$ cat config.mk
export PLATFORM = asap7
export DESIGN_NAME = axi4lite_reg_adapter_flat
export DESIGN_NICKNAME = d
export VERILOG_FILES = /design/src/rtl/axi4lite_reg_adapter_if.sv /design/src/rtl/axi4lite_reg_adapter.sv /design/src/flat_wrapper.sv
export SDC_FILE = /design/constraint.sdc
export NUM_CORES = 1
export LEC_CHECK = 0
export ABC_AREA = 1
export BUFFER_PORTS_ARGS = -buffer_cell BUFx2_ASAP7_75t_R
export CAP_MARGIN = 10
export CORE_UTILIZATION = 50
export CORNER = TC
export DETAILED_ROUTE_END_ITERATION = 6
export PLACE_DENSITY = 0.78
export SYNTH_ARGS = -nofsm -noshare
export SYNTH_HDL_FRONTEND = slang
export SYNTH_SLANG_ARGS = --single-unit
$ cat constraint.sdc
# times in ps, capacitances in fF
create_clock -name clk -period 260 [get_ports clk]
set_clock_uncertainty 10 [all_clocks]
set_input_delay 78 -clock clk [delete_from_list [all_inputs] [get_ports clk]]
set_output_delay 78 -clock clk [all_outputs]
set_load 1 [all_outputs]
$ cat src/rtl/axi4lite_reg_adapter_if.sv
// AXI4-Lite bundle shared by the interconnect and register adapters.
// Slave modport faces the endpoint, master modport faces the initiator.
interface axi4lite_intf #(
    parameter int DATA_WIDTH = 32,
    parameter int ADDR_WIDTH = 32
);
    logic [ADDR_WIDTH-1:0]   awaddr;
    logic [2:0]              awprot;
    logic                    awvalid;
    logic                    awready;
    logic [DATA_WIDTH-1:0]   wdata;
    logic [DATA_WIDTH/8-1:0] wstrb;
    logic                    wvalid;
    logic                    wready;
    logic [1:0]              bresp;
    logic                    bvalid;
    logic                    bready;
    logic [ADDR_WIDTH-1:0]   araddr;
    logic [2:0]              arprot;
    logic                    arvalid;
    logic                    arready;
    logic [DATA_WIDTH-1:0]   rdata;
    logic [1:0]              rresp;
    logic                    rvalid;
    logic                    rready;

    modport slave (
        input  awaddr, awprot, awvalid,
        output awready,
        input  wdata, wstrb, wvalid,
        output wready,
        output bresp, bvalid,
        input  bready,
        input  araddr, arprot, arvalid,
        output arready,
        output rdata, rresp, rvalid,
        input  rready
    );

    modport master (
        output awaddr, awprot, awvalid,
        input  awready,
        output wdata, wstrb, wvalid,
        input  wready,
        input  bresp, bvalid,
        output bready,
        output araddr, arprot, arvalid,
        input  arready,
        input  rdata, rresp, rvalid,
        output rready
    );
endinterface

$ cat src/rtl/axi4lite_reg_adapter.sv
// AXI4-Lite slave to single-outstanding req/ack register bus bridge.
// Define AXI4LITE_REG_ADAPTER_TIMEOUT_EN to build the REQ timeout (SLVERR).
module axi4lite_reg_adapter #(
    parameter int DATA_WIDTH     = 32,
    parameter int ADDR_WIDTH     = 32,
    parameter int TIMEOUT_CYCLES = 256
) (
    input  logic                    clk,
    input  logic                    rst_b,
    axi4lite_intf.slave             s_axil,
    output logic                    req_valid,
    output logic                    req_write,
    output logic [ADDR_WIDTH-1:0]   req_addr,
    output logic [DATA_WIDTH-1:0]   req_wdata,
    output logic [DATA_WIDTH/8-1:0] req_wstrb,
    input  logic                    req_ack,
    input  logic [DATA_WIDTH-1:0]   req_rdata,
    input  logic                    req_err
);
    localparam int SW  = DATA_WIDTH / 8;
    localparam int LSB = $clog2(SW);
    localparam logic [ADDR_WIDTH-1:0] ALIGN =
        {{(ADDR_WIDTH-LSB){1'b1}}, {LSB{1'b0}}};
    localparam logic [1:0] OKAY   = 2'b00;
    localparam logic [1:0] SLVERR = 2'b10;

    typedef enum logic [1:0] {
        IDLE,
        REQ,
        BRESP,
        RRESP
    } state_t;

    state_t                state;
    state_t                state_n;
    logic                  aw_held;
    logic                  w_held;
    logic                  ar_held;
    logic                  aw_held_n;
    logic                  w_held_n;
    logic                  ar_held_n;
    logic [ADDR_WIDTH-1:0] aw_addr_q;
    logic [ADDR_WIDTH-1:0] ar_addr_q;
    logic [DATA_WIDTH-1:0] w_data_q;
    logic [SW-1:0]         w_strb_q;
    logic                  last_rd;

    logic                  awready_q;
    logic                  wready_q;
    logic                  arready_q;
    logic                  bvalid_q;
    logic                  rvalid_q;
    logic [1:0]            bresp_q;
    logic [1:0]            rresp_q;
    logic [DATA_WIDTH-1:0] rdata_q;

    logic                  aw_hs;
    logic                  w_hs;
    logic                  ar_hs;
    logic                  wr_elig;
    logic                  rd_elig;
    logic                  grant_rd;
    logic                  grant_wr;
    logic                  done;
    logic                  expire;
    logic [1:0]            resp;

    assign s_axil.awready = awready_q;
    assign s_axil.wready  = wready_q;
    assign s_axil.arready = arready_q;
    assign s_axil.bvalid  = bvalid_q;
    assign s_axil.bresp   = bresp_q;
    assign s_axil.rvalid  = rvalid_q;
    assign s_axil.rresp   = rresp_q;
    assign s_axil.rdata   = rdata_q;

    logic unused;
    assign unused = ^{s_axil.awprot, s_axil.arprot, TIMEOUT_CYCLES[0]};

`ifdef AXI4LITE_REG_ADAPTER_TIMEOUT_EN
    localparam int TW = $clog2(TIMEOUT_CYCLES);
    logic [TW-1:0] to_cnt;

    // Held at zero outside REQ, so every REQ entry starts a fresh count.
    always_ff @(posedge clk or negedge rst_b) begin
        if (!rst_b) begin
            to_cnt <= '0;
        end else if (state != REQ) begin
            to_cnt <= '0;
        end else begin
            to_cnt <= to_cnt + TW'(1);
        end
    end

    assign expire = (state == REQ) &&
                    (to_cnt == TW'(TIMEOUT_CYCLES - 1));
`else
    assign expire = 1'b0;
`endif

    always_comb begin
        aw_hs    = s_axil.awvalid && awready_q;
        w_hs     = s_axil.wvalid && wready_q;
        ar_hs    = s_axil.arvalid && arready_q;
        wr_elig  = (aw_held || aw_hs) && (w_held || w_hs);
        rd_elig  = ar_held || ar_hs;
        grant_rd = (state == IDLE) && rd_elig &&
                   (!wr_elig || !last_rd);
        grant_wr = (state == IDLE) && wr_elig && !grant_rd;
        done     = (state == REQ) && (req_ack || expire);
        resp     = (req_ack && !req_err) ? OKAY : SLVERR;

        // A losing handshake is parked, so it is granted later, not lost.
        aw_held_n = (aw_held || aw_hs) && !(done && req_write);
        w_held_n  = (w_held || w_hs) && !(done && req_write);
        ar_held_n = (ar_held || ar_hs) && !grant_rd;

        state_n = state;
        unique case (state)
            IDLE: begin
                if (grant_rd || grant_wr) begin
                    state_n = REQ;
                end
            end
            REQ: begin
                if (done) begin
                    state_n = req_write ? BRESP : RRESP;
                end
            end
            BRESP: begin
                if (s_axil.bready) begin
                    state_n = IDLE;
                end
            end
            RRESP: begin
                if (s_axil.rready) begin
                    state_n = IDLE;
                end
            end
        endcase
    end

    always_ff @(posedge clk or negedge rst_b) begin
        if (!rst_b) begin
            state     <= IDLE;
            aw_held   <= 1'b0;
            w_held    <= 1'b0;
            ar_held   <= 1'b0;
            aw_addr_q <= '0;
            ar_addr_q <= '0;
            w_data_q  <= '0;
            w_strb_q  <= '0;
            last_rd   <= 1'b0;
            awready_q <= 1'b0;
            wready_q  <= 1'b0;
            arready_q <= 1'b0;
            bvalid_q  <= 1'b0;
            rvalid_q  <= 1'b0;
            bresp_q   <= OKAY;
            rresp_q   <= OKAY;
            rdata_q   <= '0;
            req_valid <= 1'b0;
            req_write <= 1'b0;
            req_addr  <= '0;
            req_wdata <= '0;
            req_wstrb <= '0;
        end else begin
            state     <= state_n;
            aw_held   <= aw_held_n;
            w_held    <= w_held_n;
            ar_held   <= ar_held_n;
            awready_q <= !aw_held_n;
            wready_q  <= !w_held_n;
            arready_q <= (state_n == IDLE) && !aw_held_n &&
                         !w_held_n && !ar_held_n;

            if (aw_hs) begin
                aw_addr_q <= s_axil.awaddr;
            end
            if (w_hs) begin
                w_data_q <= s_axil.wdata;
                w_strb_q <= s_axil.wstrb;
            end
            if (ar_hs) begin
                ar_addr_q <= s_axil.araddr;
            end

            if (grant_rd) begin
                req_valid <= 1'b1;
                req_write <= 1'b0;
                req_addr  <= (ar_held ? ar_addr_q : s_axil.araddr) & ALIGN;
                req_wdata <= '0;
                req_wstrb <= '0;
                last_rd   <= 1'b1;
            end else if (grant_wr) begin
                req_valid <= 1'b1;
                req_write <= 1'b1;
                req_addr  <= (aw_held ? aw_addr_q : s_axil.awaddr) & ALIGN;
                req_wdata <= w_held ? w_data_q : s_axil.wdata;
                req_wstrb <= w_held ? w_strb_q : s_axil.wstrb;
                last_rd   <= 1'b0;
            end

            if (done) begin
                req_valid <= 1'b0;
                if (req_write) begin
                    bvalid_q <= 1'b1;
                    bresp_q  <= resp;
                end else begin
                    rvalid_q <= 1'b1;
                    rresp_q  <= resp;
                    rdata_q  <= req_ack ? req_rdata : '0;
                end
            end

            if (state == BRESP && s_axil.bready) begin
                bvalid_q <= 1'b0;
            end
            if (state == RRESP && s_axil.rready) begin
                rvalid_q <= 1'b0;
            end
        end
    end
endmodule

$ cat src/flat_wrapper.sv
// flat-port wrapper written by rule: the top's interface ports become plain ports
module axi4lite_reg_adapter_flat 
#(
    parameter int DATA_WIDTH     = 32,
    parameter int ADDR_WIDTH     = 32,
    parameter int TIMEOUT_CYCLES = 256
)
  (clk, rst_b, req_valid, req_write, req_addr, req_wdata, req_wstrb, req_ack, req_rdata, req_err, s_axil_awaddr, s_axil_awprot, s_axil_awvalid, s_axil_awready, s_axil_wdata, s_axil_wstrb, s_axil_wvalid, s_axil_wready, s_axil_bresp, s_axil_bvalid, s_axil_bready, s_axil_araddr, s_axil_arprot, s_axil_arvalid, s_axil_arready, s_axil_rdata, s_axil_rresp, s_axil_rvalid, s_axil_rready);
  axi4lite_intf #(.DATA_WIDTH(DATA_WIDTH), .ADDR_WIDTH(ADDR_WIDTH)) s_axil_i ();
  input  logic clk;
  input  logic rst_b;
  output logic req_valid;
  output logic req_write;
  output logic [ADDR_WIDTH-1:0] req_addr;
  output logic [DATA_WIDTH-1:0] req_wdata;
  output logic [DATA_WIDTH/8-1:0] req_wstrb;
  input  logic req_ack;
  input  logic [DATA_WIDTH-1:0] req_rdata;
  input  logic req_err;
  input wire logic [$bits(s_axil_i.awaddr)-1:0] s_axil_awaddr;
  input wire logic [$bits(s_axil_i.awprot)-1:0] s_axil_awprot;
  input wire logic [$bits(s_axil_i.awvalid)-1:0] s_axil_awvalid;
  output wire logic [$bits(s_axil_i.awready)-1:0] s_axil_awready;
  input wire logic [$bits(s_axil_i.wdata)-1:0] s_axil_wdata;
  input wire logic [$bits(s_axil_i.wstrb)-1:0] s_axil_wstrb;
  input wire logic [$bits(s_axil_i.wvalid)-1:0] s_axil_wvalid;
  output wire logic [$bits(s_axil_i.wready)-1:0] s_axil_wready;
  output wire logic [$bits(s_axil_i.bresp)-1:0] s_axil_bresp;
  output wire logic [$bits(s_axil_i.bvalid)-1:0] s_axil_bvalid;
  input wire logic [$bits(s_axil_i.bready)-1:0] s_axil_bready;
  input wire logic [$bits(s_axil_i.araddr)-1:0] s_axil_araddr;
  input wire logic [$bits(s_axil_i.arprot)-1:0] s_axil_arprot;
  input wire logic [$bits(s_axil_i.arvalid)-1:0] s_axil_arvalid;
  output wire logic [$bits(s_axil_i.arready)-1:0] s_axil_arready;
  output wire logic [$bits(s_axil_i.rdata)-1:0] s_axil_rdata;
  output wire logic [$bits(s_axil_i.rresp)-1:0] s_axil_rresp;
  output wire logic [$bits(s_axil_i.rvalid)-1:0] s_axil_rvalid;
  input wire logic [$bits(s_axil_i.rready)-1:0] s_axil_rready;
  assign s_axil_i.awaddr = s_axil_awaddr;
  assign s_axil_i.awprot = s_axil_awprot;
  assign s_axil_i.awvalid = s_axil_awvalid;
  assign s_axil_awready = s_axil_i.awready;
  assign s_axil_i.wdata = s_axil_wdata;
  assign s_axil_i.wstrb = s_axil_wstrb;
  assign s_axil_i.wvalid = s_axil_wvalid;
  assign s_axil_wready = s_axil_i.wready;
  assign s_axil_bresp = s_axil_i.bresp;
  assign s_axil_bvalid = s_axil_i.bvalid;
  assign s_axil_i.bready = s_axil_bready;
  assign s_axil_i.araddr = s_axil_araddr;
  assign s_axil_i.arprot = s_axil_arprot;
  assign s_axil_i.arvalid = s_axil_arvalid;
  assign s_axil_arready = s_axil_i.arready;
  assign s_axil_rdata = s_axil_i.rdata;
  assign s_axil_rresp = s_axil_i.rresp;
  assign s_axil_rvalid = s_axil_i.rvalid;
  assign s_axil_i.rready = s_axil_rready;
  axi4lite_reg_adapter #(.DATA_WIDTH(DATA_WIDTH), .ADDR_WIDTH(ADDR_WIDTH), .TIMEOUT_CYCLES(TIMEOUT_CYCLES)) u_core (.clk(clk), .rst_b(rst_b), .s_axil(s_axil_i), .req_valid(req_valid), .req_write(req_write), .req_addr(req_addr), .req_wdata(req_wdata), .req_wstrb(req_wstrb), .req_ack(req_ack), .req_rdata(req_rdata), .req_err(req_err));
endmodule
==> flow_summary.ini, run 1 <==
[clock_network]
cts_tree = done
cts_buffers = 26
htree_levels = 1
worstSkewPairLatency_ps = 99
cts_sinks = 209
cts.reportedPaths.clkPinSlew_ps = 16
clockBufferDepth = 3
cts_root_buf = BUFx4

[grt]
grt-ovfl-total = 0
grt_max_degree = 73
grt_pass1_wl_mm = 5.817
grt_pass1_vias = 11910
grt_util_all_layers_pct = 11.22

[floorplan]
core-area_um2 = 311.8
dieArea_um2 = 392.0
num_io_pins = 258
die_h_um = 19.80
dieWidth_um = 19.80
floorplan.initialDensity_pct = 50.80
fp-row-count = 65

[detailed_routing]
drc = 0
firstDrtPassIters = 4
first_iter_violations = 277
viasPerCell = 6.316
vias = 12940
wl_mm = 3.826
ant_nets = 0
wire_per_inst_um = 1.867

[yosys]
syn_area_per_cell_um2 = 0.1369
synth_top_area_cell = DFFASRHQNx1
synth-seq-cells = 209
synthMostInstantiatedCell = NAND2x1
synth.distinct_cells = 20
synth_area_leaders = DFFASRHQNx1, NAND2x1, NOR2x1
netlist_area_um2 = 158.4
seq_area_frac_synth_pct = 50.02
synthDominantCellAreaShare_pct = 50.02
synth_flop_cell = DFFASRHQNx1
yosys_warnings = 1
synth_cells = 1157
synthTopCellsByCount = NAND2x1, NOR2x1, DFFASRHQNx1
async_flop_share_pct = 100.0

[worst_hold_path]
hp-class = input pin to flop

[timing]
tightest_slew_ps = 173.5
fmax_mhz = 3333
slew-limit-headroom_pct = 45.77
fin_ws_ps = -40.03
fin_tns_setup_ps = -3400
rsz0062_at_grt = yes
final.min_clock_period_ps = 300.0
period_share_pct = 115.4
finalSetupViolCount = 176
slew_viol_final = 0
hold_viol = 0
hold-worst-slack_ps = 4.963

[place]
io_buffer_count = 243
hpwlAfterDp_mm = 2.368
dp.cells = 1721
gp_congestion = 0.5611

[critical_path]
cp-end-kind = output pin
required_ps = 172
critPathMaxFanout = 2
arrival_ps = 212
crit_path_start_kind = flop
crit_type = flop to output pin

[cells_and_area]
syn_to_final_growth_pct = 44.01
fin_nets = 2049
drive_above_1_share_pct = 41.38
fin_cells = 2049
num_antenna_cells = 0
final_util_pct = 73.16

[status]
violations = setup timing
outcome = complete, but fails checks

[power]
irDropWorstVdd_v = 0.01161
powerDensity_nw_per_um2 = 27430
leakagePower_uw = 0.1693

[run]
maxCapViolCount = 0
cell families (layout without fill, tap and decap cells):
family	Yosys count	count (layout)	share of synthesized area [%]
other	2	213	0.05523
AND/OR/NAND/NOR	478	478	26.54
flip-flops	209	209	50.02
AO/OA/AOI/OAI	271	271	16.35
buffers and inverters	197	748	7.042
worst paths after layout:
kind | startpoint | to | slack, ps | depth (start not counted)
hold / removal | s_axil_rready | u_core.state[1] | 5 | 3
min in group asynchronous | rst_b | u_core.req_wdata[25] | 13 | 3
hold reg to reg | u_core.last_rd | u_core.last_rd | 58 | 1
max in group asynchronous | rst_b | u_core.req_addr[27] | 132 | 4
setup reg to reg | u_core.s_axil.awready | u_core.req_addr[23] | -31 | 9
setup / recovery | u_core.s_axil.wready | s_axil_wready | -40 | 3
critical path, stage by stage (launching register included):
cell and delay [ps]:
DFFASRHQNx1 63, BUFx3 27, INVx2 7, BUFx3 16
per-layer routing:
| metal | wire, um | vias to the layer above | track usage (%) | part of all wire (%) |
|---|---|---|---|---|
| M2 | 1268 | 6943 | 25.96 | 33 |
| M7 | 0 | - | 0 | 0 |
| M5 | 149 | 2 | 2.591 | 3.9 |
| M1 | - | 4843 | - | - |
| M4 | 503 | 172 | 2.893 | 13 |
| M6 | 0 | 2 | 0 | 0 |
| M3 | 1903 | 979 | 23.38 | 50 |
layout by cell type, fill, tap and decap left out:
cell type / n
NAND2x2: 49
OR3x1: 2
BUFx5: 1
INVx8: 1
INVx1: 94
BUFx3: 269
OAI21x1: 6
BUFx10: 6
AOI21x1: 35
TIELOx1: 4
BUFx4: 3
OA21x2: 62
NOR2x2: 27
AO21x1: 167
TIEHIx1: 209
AOI211x1: 1
BUFx6f: 27
AND2x4: 1
NAND3x1: 3
BUFx8: 31
NOR2x1: 204
INVx4: 1
AND3x1: 2
INVx3: 1
DFFASRHQNx1: 209
INVx2: 27
BUFx2: 277
NAND2x1: 189
BUFx12f: 10
AND2x2: 1
power by group:
group | internal, uW | switching, uW
combinational | 1800 | 1730
sequential | 1590 | 313
clock | 483 | 341
total | 3870 | 2380
through the flow:
| step | power, uW | cell area [um^2] | setup slack [ps] |
|---|---|---|---|
| 5_1_grt | 6468 | 228.1 | -52.49 |
| 3_5_place_dp | 4585 | 190.7 | -35.09 |
| 4_1_cts | 5971 | 220.6 | -44.41 |
| 3_3_place_gp | 4546 | 190.7 | -35.88 |
| 6_report | 6257 | 228.1 | -40.03 |
| 2_1_floorplan | 4044 | 169.1 | -0.7388 |
timing repair:
action                                  CTS  global route
gates cloned                              3             2
hold endpoints to repair                163             2
endpoints found under the setup margin  139           199
gates resized for setup                 172            67
hold buffers                            132             2
pin swaps                                17            14
setup buffers                           101            43
state kept, by name (all words and copies together) (netlist names), 2 cells and up:
| name | count |
|---|---|
| u_core.s_axil.rdata | 32 |
| u_core.w_data_q | 32 |
| u_core.ar_addr_q | 30 |
| u_core.aw_addr_q | 30 |
| u_core.state | 2 |
| u_core.req_wdata | 32 |
| u_core.req_addr | 30 |
| u_core.req_wstrb | 4 |
| u_core.w_strb_q | 4 |
cell type report:
cell class,instances,area [um^2]
inverter,123,5.905
tap,130,3.791
timing repair buffer,580,50.64
clock buffer,44,6.721
multi-input combinational,749,72.42
fill,1404,83.69
sequential,209,79.23
clock inverter,1,0.08748
tie,213,9.317
Power figures use the tool's default switching activity.
==> inputs of run 2 (changes only) <==
--- a/config.mk
+++ b/config.mk
@@ -11,6 +11,7 @@
 export CORE_UTILIZATION = 50
 export CORNER = TC
 export DETAILED_ROUTE_END_ITERATION = 6
+export GPL_TIMING_DRIVEN = 0
 export PLACE_DENSITY = 0.78
 export SYNTH_ARGS = -nofsm -noshare
 export SYNTH_HDL_FRONTEND = slang
==> run 2 against run 1 <==
Global-route usage is 0.62 points higher. Die area stayed put. Critical endpoint unchanged. The flow still finishes with violations (setup timing). Setup slack better by 9.5 ps.
==> flow_summary.ini, run 2 (synthesis gave the netlist of run 1 again) <==
[floorplan]
fp-row-count = 65
num_io_pins = 258
dieArea_um2 = 392.0
core-area_um2 = 311.8
floorplan.initialDensity_pct = 50.80
die_h_um = 19.80
dieWidth_um = 19.80

[detailed_routing]
wl_mm = 4.178
wire_per_inst_um = 1.980
first_iter_violations = 312
viasPerCell = 6.370
m4_wirelength_um = 552
firstDrtPassIters = 4
drt-m2-wl_mm = 1.404
ant_nets = 0
wl_m3_mm = 2.074
drc = 0
vias = 13440

[worst_hold_path]
hp-class = input pin to async pin

[grt]
grt_pass1_vias = 12250
grt_pass1_wl_mm = 6.060
grt_max_degree = 82
grt_util_all_layers_pct = 11.84
grt-ovfl-total = 0

[power]
combPwrFrac_pct = 58.5
leakagePower_uw = 0.1829
pwr-share-seq_pct = 28.7
pwr-share-clk_pct = 12.8
irDropWorstVdd_v = 0.007714
p_int_uw = 4128
netSwitchingPower_uw = 2508
powerDensity_nw_per_um2 = 28130
swShare_pct = 37.79
finalPower_uw = 6635

[timing]
slew_viol_final = 0
slew-limit-headroom_pct = 25.73
hold_viol = 0
tightest_slew_ps = 237.7
rsz0062_at_grt = yes
hold-worst-slack_ps = 3.133
final.min_clock_period_ps = 290.5
fin_ws_ps = -30.50
period_share_pct = 111.7
fmax_mhz = 3442
fin_tns_setup_ps = -3699
finalSetupViolCount = 179

[clock_network]
cts_sinks = 209
cts_tree = done
cts_buffers = 26
clockBufferDepth = 3
htree_levels = 1
cts_root_buf = BUFx4
cts.reportedPaths.clkPinSlew_ps = 16
worstSkewPairLatency_ps = 99

[cells_and_area]
fin_nets = 2107
register_area_um2 = 79.23
num_antenna_cells = 0
mostFrequentLayoutCell = BUFx2
drive_above_1_share_pct = 43.54
syn_to_final_growth_pct = 48.90
final_util_pct = 75.65
multi_input_comb_area_um2 = 72.84
mostFrequentLayoutCells = BUFx2, BUFx3, DFFASRHQNx1, TIEHIx1, NOR2x1
fillCellCount = 1424

[status]
outcome = complete, but fails checks
violations = setup timing

[run]
maxCapViolCount = 0

[critical_path]
crit_path_start_kind = flop
required_ps = 172
crit-reg2reg-launch = u_core.s_axil.wready
arrival_ps = 203
worst-r2r-setup-slack_ps = -30
critical_path.startpoint = u_core.s_axil.wready
r2r_end = u_core.req_wdata[4]
rr_worst_depth = 10
cp-endpoint = s_axil_wready
cp-end-kind = output pin
crit_type = flop to output pin
critPathMaxFanout = 3

[place]
io_buffer_count = 243
hpwlAfterDp_mm = 2.579
gp_congestion = 0.5757
run 2: how the worst min path moves through the flow:
stage	start	end	slack, ps	depth (start not counted)
finish	rst_b	u_core.s_axil.rdata[23]	3	3
global route	rst_b	u_core.w_data_q[28]	1	3
CTS	s_axil_bready	u_core.s_axil.bvalid	2	3
detailed placement	u_core.req_valid	u_core.req_valid	49	1
global placement	u_core.s_axil.bvalid	u_core.s_axil.bvalid	48	1
floorplan	u_core.s_axil.bvalid	u_core.s_axil.bvalid	46	1
run 2: metal layers:
layer / global-route usage, % / part of all wire [%] / vias up
M6: 0 / 0 / 0
M2: 28.28 / 34 / 7208
M3: 23.86 / 50 / 1114
M7: 0 / 0 / -
M1: - / - / 4961
M4: 3.184 / 13 / 157
M5: 2.769 / 3.5 / 0
run 2: worst max-delay path, cell delays in order, from the launching register on:
cell and delay [ps]:
DFFASRHQNx1 66, INVx1 19, BUFx3 21
run 2: area by class of cell:
| cell class | count | share of cell area, % |
|---|---|---|
| flip-flops and latches | 209 | 33.59 |
| multi-input cells | 749 | 30.88 |
| repair buffers | 565 | 20.79 |
| tie cells | 213 | 3.950 |
| plain buffers | 73 | 3.660 |
| clock buffers | 48 | 3.017 |
| inverters | 123 | 2.504 |
| well taps | 130 | 1.607 |
run 2: stage by stage:
stage	instance area, um^2	std cells	setup slack (ps)
after floorplan	169.1	1368	-0.7388
after global placement	190.6	1741	-216.2
after detailed placement	191.6	1743	-71.03
after CTS	223.2	2042	-37.09
after global routing	235.9	2110	-45.82
final	235.9	2110	-30.50
run 2: power groups by stage:
stage / sequential, uW / clock [uW] / combinational (uW)
after floorplan: 1900 / 0 / 2140
after detailed placement: 1940 / 0 / 2680
final: 1900 / 849 / 3880
after CTS: 1890 / 854 / 3320
after global routing: 1920 / 883 / 4030
after global placement: 1930 / 0 / 2650
run 2: what timing repair did:
action                                  4_1_cts  5_1_grt
pin swaps                                     9       52
setup buffers                               114       62
endpoints found under the setup margin      208      216
gates cloned                                  6        6
resized for setup                           188      120
hold buffers                                131        1
endpoints found under the hold margin       179        1
==> inputs of run 3 (changes only) <==
--- a/config.mk
+++ b/config.mk
@@ -8,11 +8,10 @@
 export ABC_AREA = 1
 export BUFFER_PORTS_ARGS = -buffer_cell BUFx2_ASAP7_75t_R
 export CAP_MARGIN = 10
-export CORE_UTILIZATION = 50
+export CORE_UTILIZATION = 25
 export CORNER = TC
 export DETAILED_ROUTE_END_ITERATION = 6
 export GPL_TIMING_DRIVEN = 0
-export PLACE_DENSITY = 0.78
 export SYNTH_ARGS = -nofsm -noshare
 export SYNTH_HDL_FRONTEND = slang
 export SYNTH_SLANG_ARGS = --single-unit
==> run 3 against run 2 <==
The flow still finishes with violations (setup timing). Sequential share of layout area up 0.69 points. Maximum frequency up 3.0%. Cell count down 1.9%. Worst hold slack better by 2.9 ps. Global-route usage down 5.0 points. Die area up 88%. First-iteration DRC count down 36%. Power down 0.91%. Design area down 2.0%. Setup slack better by 8.4 ps. Clock power down 3.1%. Utilization down 39 points. Largest power group unchanged.
==> flow_summary.ini, run 3 (synthesis gave the netlist of run 1 again) <==
[floorplan]
die_h_um = 27.17
dieArea_um2 = 738.3
core-area_um2 = 623.7
floorplan.initialDensity_pct = 25.40
num_io_pins = 258
fp-row-count = 92
dieWidth_um = 27.17

[clock_network]
htree_levels = 1
cts_tree = done
cts_buffers = 15
worstSkewPairLatency_ps = 83
clockBufferDepth = 3
cts_root_buf = BUFx8
cts_sinks = 209
cts.reportedPaths.clkPinSlew_ps = 17

[place]
place_area_um2 = 194.9
hpwlAfterDp_mm = 3.144
io_buffer_count = 243
gp_congestion = 0.5502

[power]
leakagePower_uw = 0.1779
powerDensity_nw_per_um2 = 28450
irDropWorstVdd_v = 0.006874

[detailed_routing]
first_iter_violations = 199
firstDrtPassIters = 4
vias = 12570
drc = 0
wire_per_inst_um = 2.131
ant_nets = 0
wl_mm = 4.410
viasPerCell = 6.075

[cells_and_area]
drive_above_1_share_pct = 39.93
mostFrequentLayoutCell = BUFx3
fin_nets = 1977
mostFrequentLayoutCells = BUFx3, DFFASRHQNx1, TIEHIx1
design_area_um2 = 231.1
fillCellCount = 2888
num_antenna_cells = 0
syn_to_final_growth_pct = 45.89

[critical_path]
crit_path_start_kind = flop
arrival_ps = 194
required_ps = 172
cp-end-kind = output pin
rr_worst_depth = 9
crit_type = flop to output pin
critPathMaxFanout = 3

[timing]
finalSetupViolCount = 168
period_share_pct = 108.5
fin_tns_setup_ps = -1186
slew_viol_final = 0
final.min_clock_period_ps = 282.1
fin_ws_ps = -22.14
slew-limit-headroom_pct = 46.58
tightest_slew_ps = 170.9
fmax_mhz = 3544
rsz0062_at_grt = yes
hold_viol = 0

[grt]
grt_pass1_wl_mm = 6.478
grt_pass1_vias = 11520
grt_max_degree = 60
grt_util_all_layers_pct = 6.855
grt-ovfl-total = 0

[status]
outcome = complete, but fails checks
violations = setup timing

[worst_hold_path]
hold_path_depth = 2
hp-class = input pin to flop

[run]
maxCapViolCount = 0
## run 3: cell count changes in the layout (fill, tap and decap cells not counted), sizes merged
cell	previous run	this run
INV	123	125
CKINVDC	0	1
BUF	686	541
## run 3: layout make-up
| cell class | count | area, um^2 | share of cell area, % |
|---|---|---|---|
| plain buffers | 68 | 7.538 | 3.262 |
| clock buffers | 22 | 5.613 | 2.429 |
| clock inverters | 3 | 0.5249 | 0.2271 |
| inverters | 123 | 5.934 | 2.568 |
| multi-input cells | 749 | 73.60 | 31.85 |
| flip-flops and latches | 209 | 79.23 | 34.28 |
| well taps | 231 | 6.736 | 2.915 |
| tie cells | 213 | 9.317 | 4.032 |
| repair buffers | 451 | 42.60 | 18.44 |
## run 3: power breakdown
part | switching (uW) | internal [uW] | total [uW]
Sequential | 310 | 1590 | 1900
Combinational | 1840 | 2010 | 3850
Clock | 366 | 457 | 823
Total | 2510 | 4060 | 6580
## run 3: per-layer routing
metal,global-route usage (%),vias to the layer above,wire (um)
M1,-,4689,-
M2,16.22,6983,1686
M3,13.12,745,2024
M4,2.219,152,464
M5,2.131,0,234
M6,0,0,0
M7,0,-,0
## run 3: through the flow
stage	cells	setup slack, ps	util (%)	hold WS [ps]	power (uW)
5_1_grt	2069	-34.06	37.05	0.06416	6835
3_5_place_dp	1845	-84.06	31.25	48.77	4664
2_1_floorplan	1368	-0.7388	-	46.11	4044
3_3_place_gp	1842	-239.9	31.03	48.34	4640
4_1_cts	1998	-30.81	34.80	0.05743	6088
6_report	2069	-22.14	37.05	5.999	6575
## run 3: critical path, stage by stage, from the launching register on
cell and delay [ps]:
DFFASRHQNx1 70, INVx1 20, BUFx3 21
## run 3: timing repair
item,in CTS,in global routing
hold buffers,23,6
pin swaps,17,65
endpoints found under the hold margin,65,7
gates resized for setup,195,157
gates cloned,7,8
setup endpoints to repair,210,207
setup buffers,98,64
## run 3: final timing paths
check,from,to,slack (ps)
max in group asynchronous,rst_b,u_core.req_wstrb[2],66
min in group asynchronous,rst_b,u_core.aw_addr_q[16],15
max,u_core.s_axil.wready,s_axil_wready,-22
max reg2reg,u_core.s_axil.wready,u_core.req_addr[18],-21
min,s_axil_wdata[17],u_core.w_data_q[17],6
min reg2reg,u_core.last_rd,u_core.last_rd,57
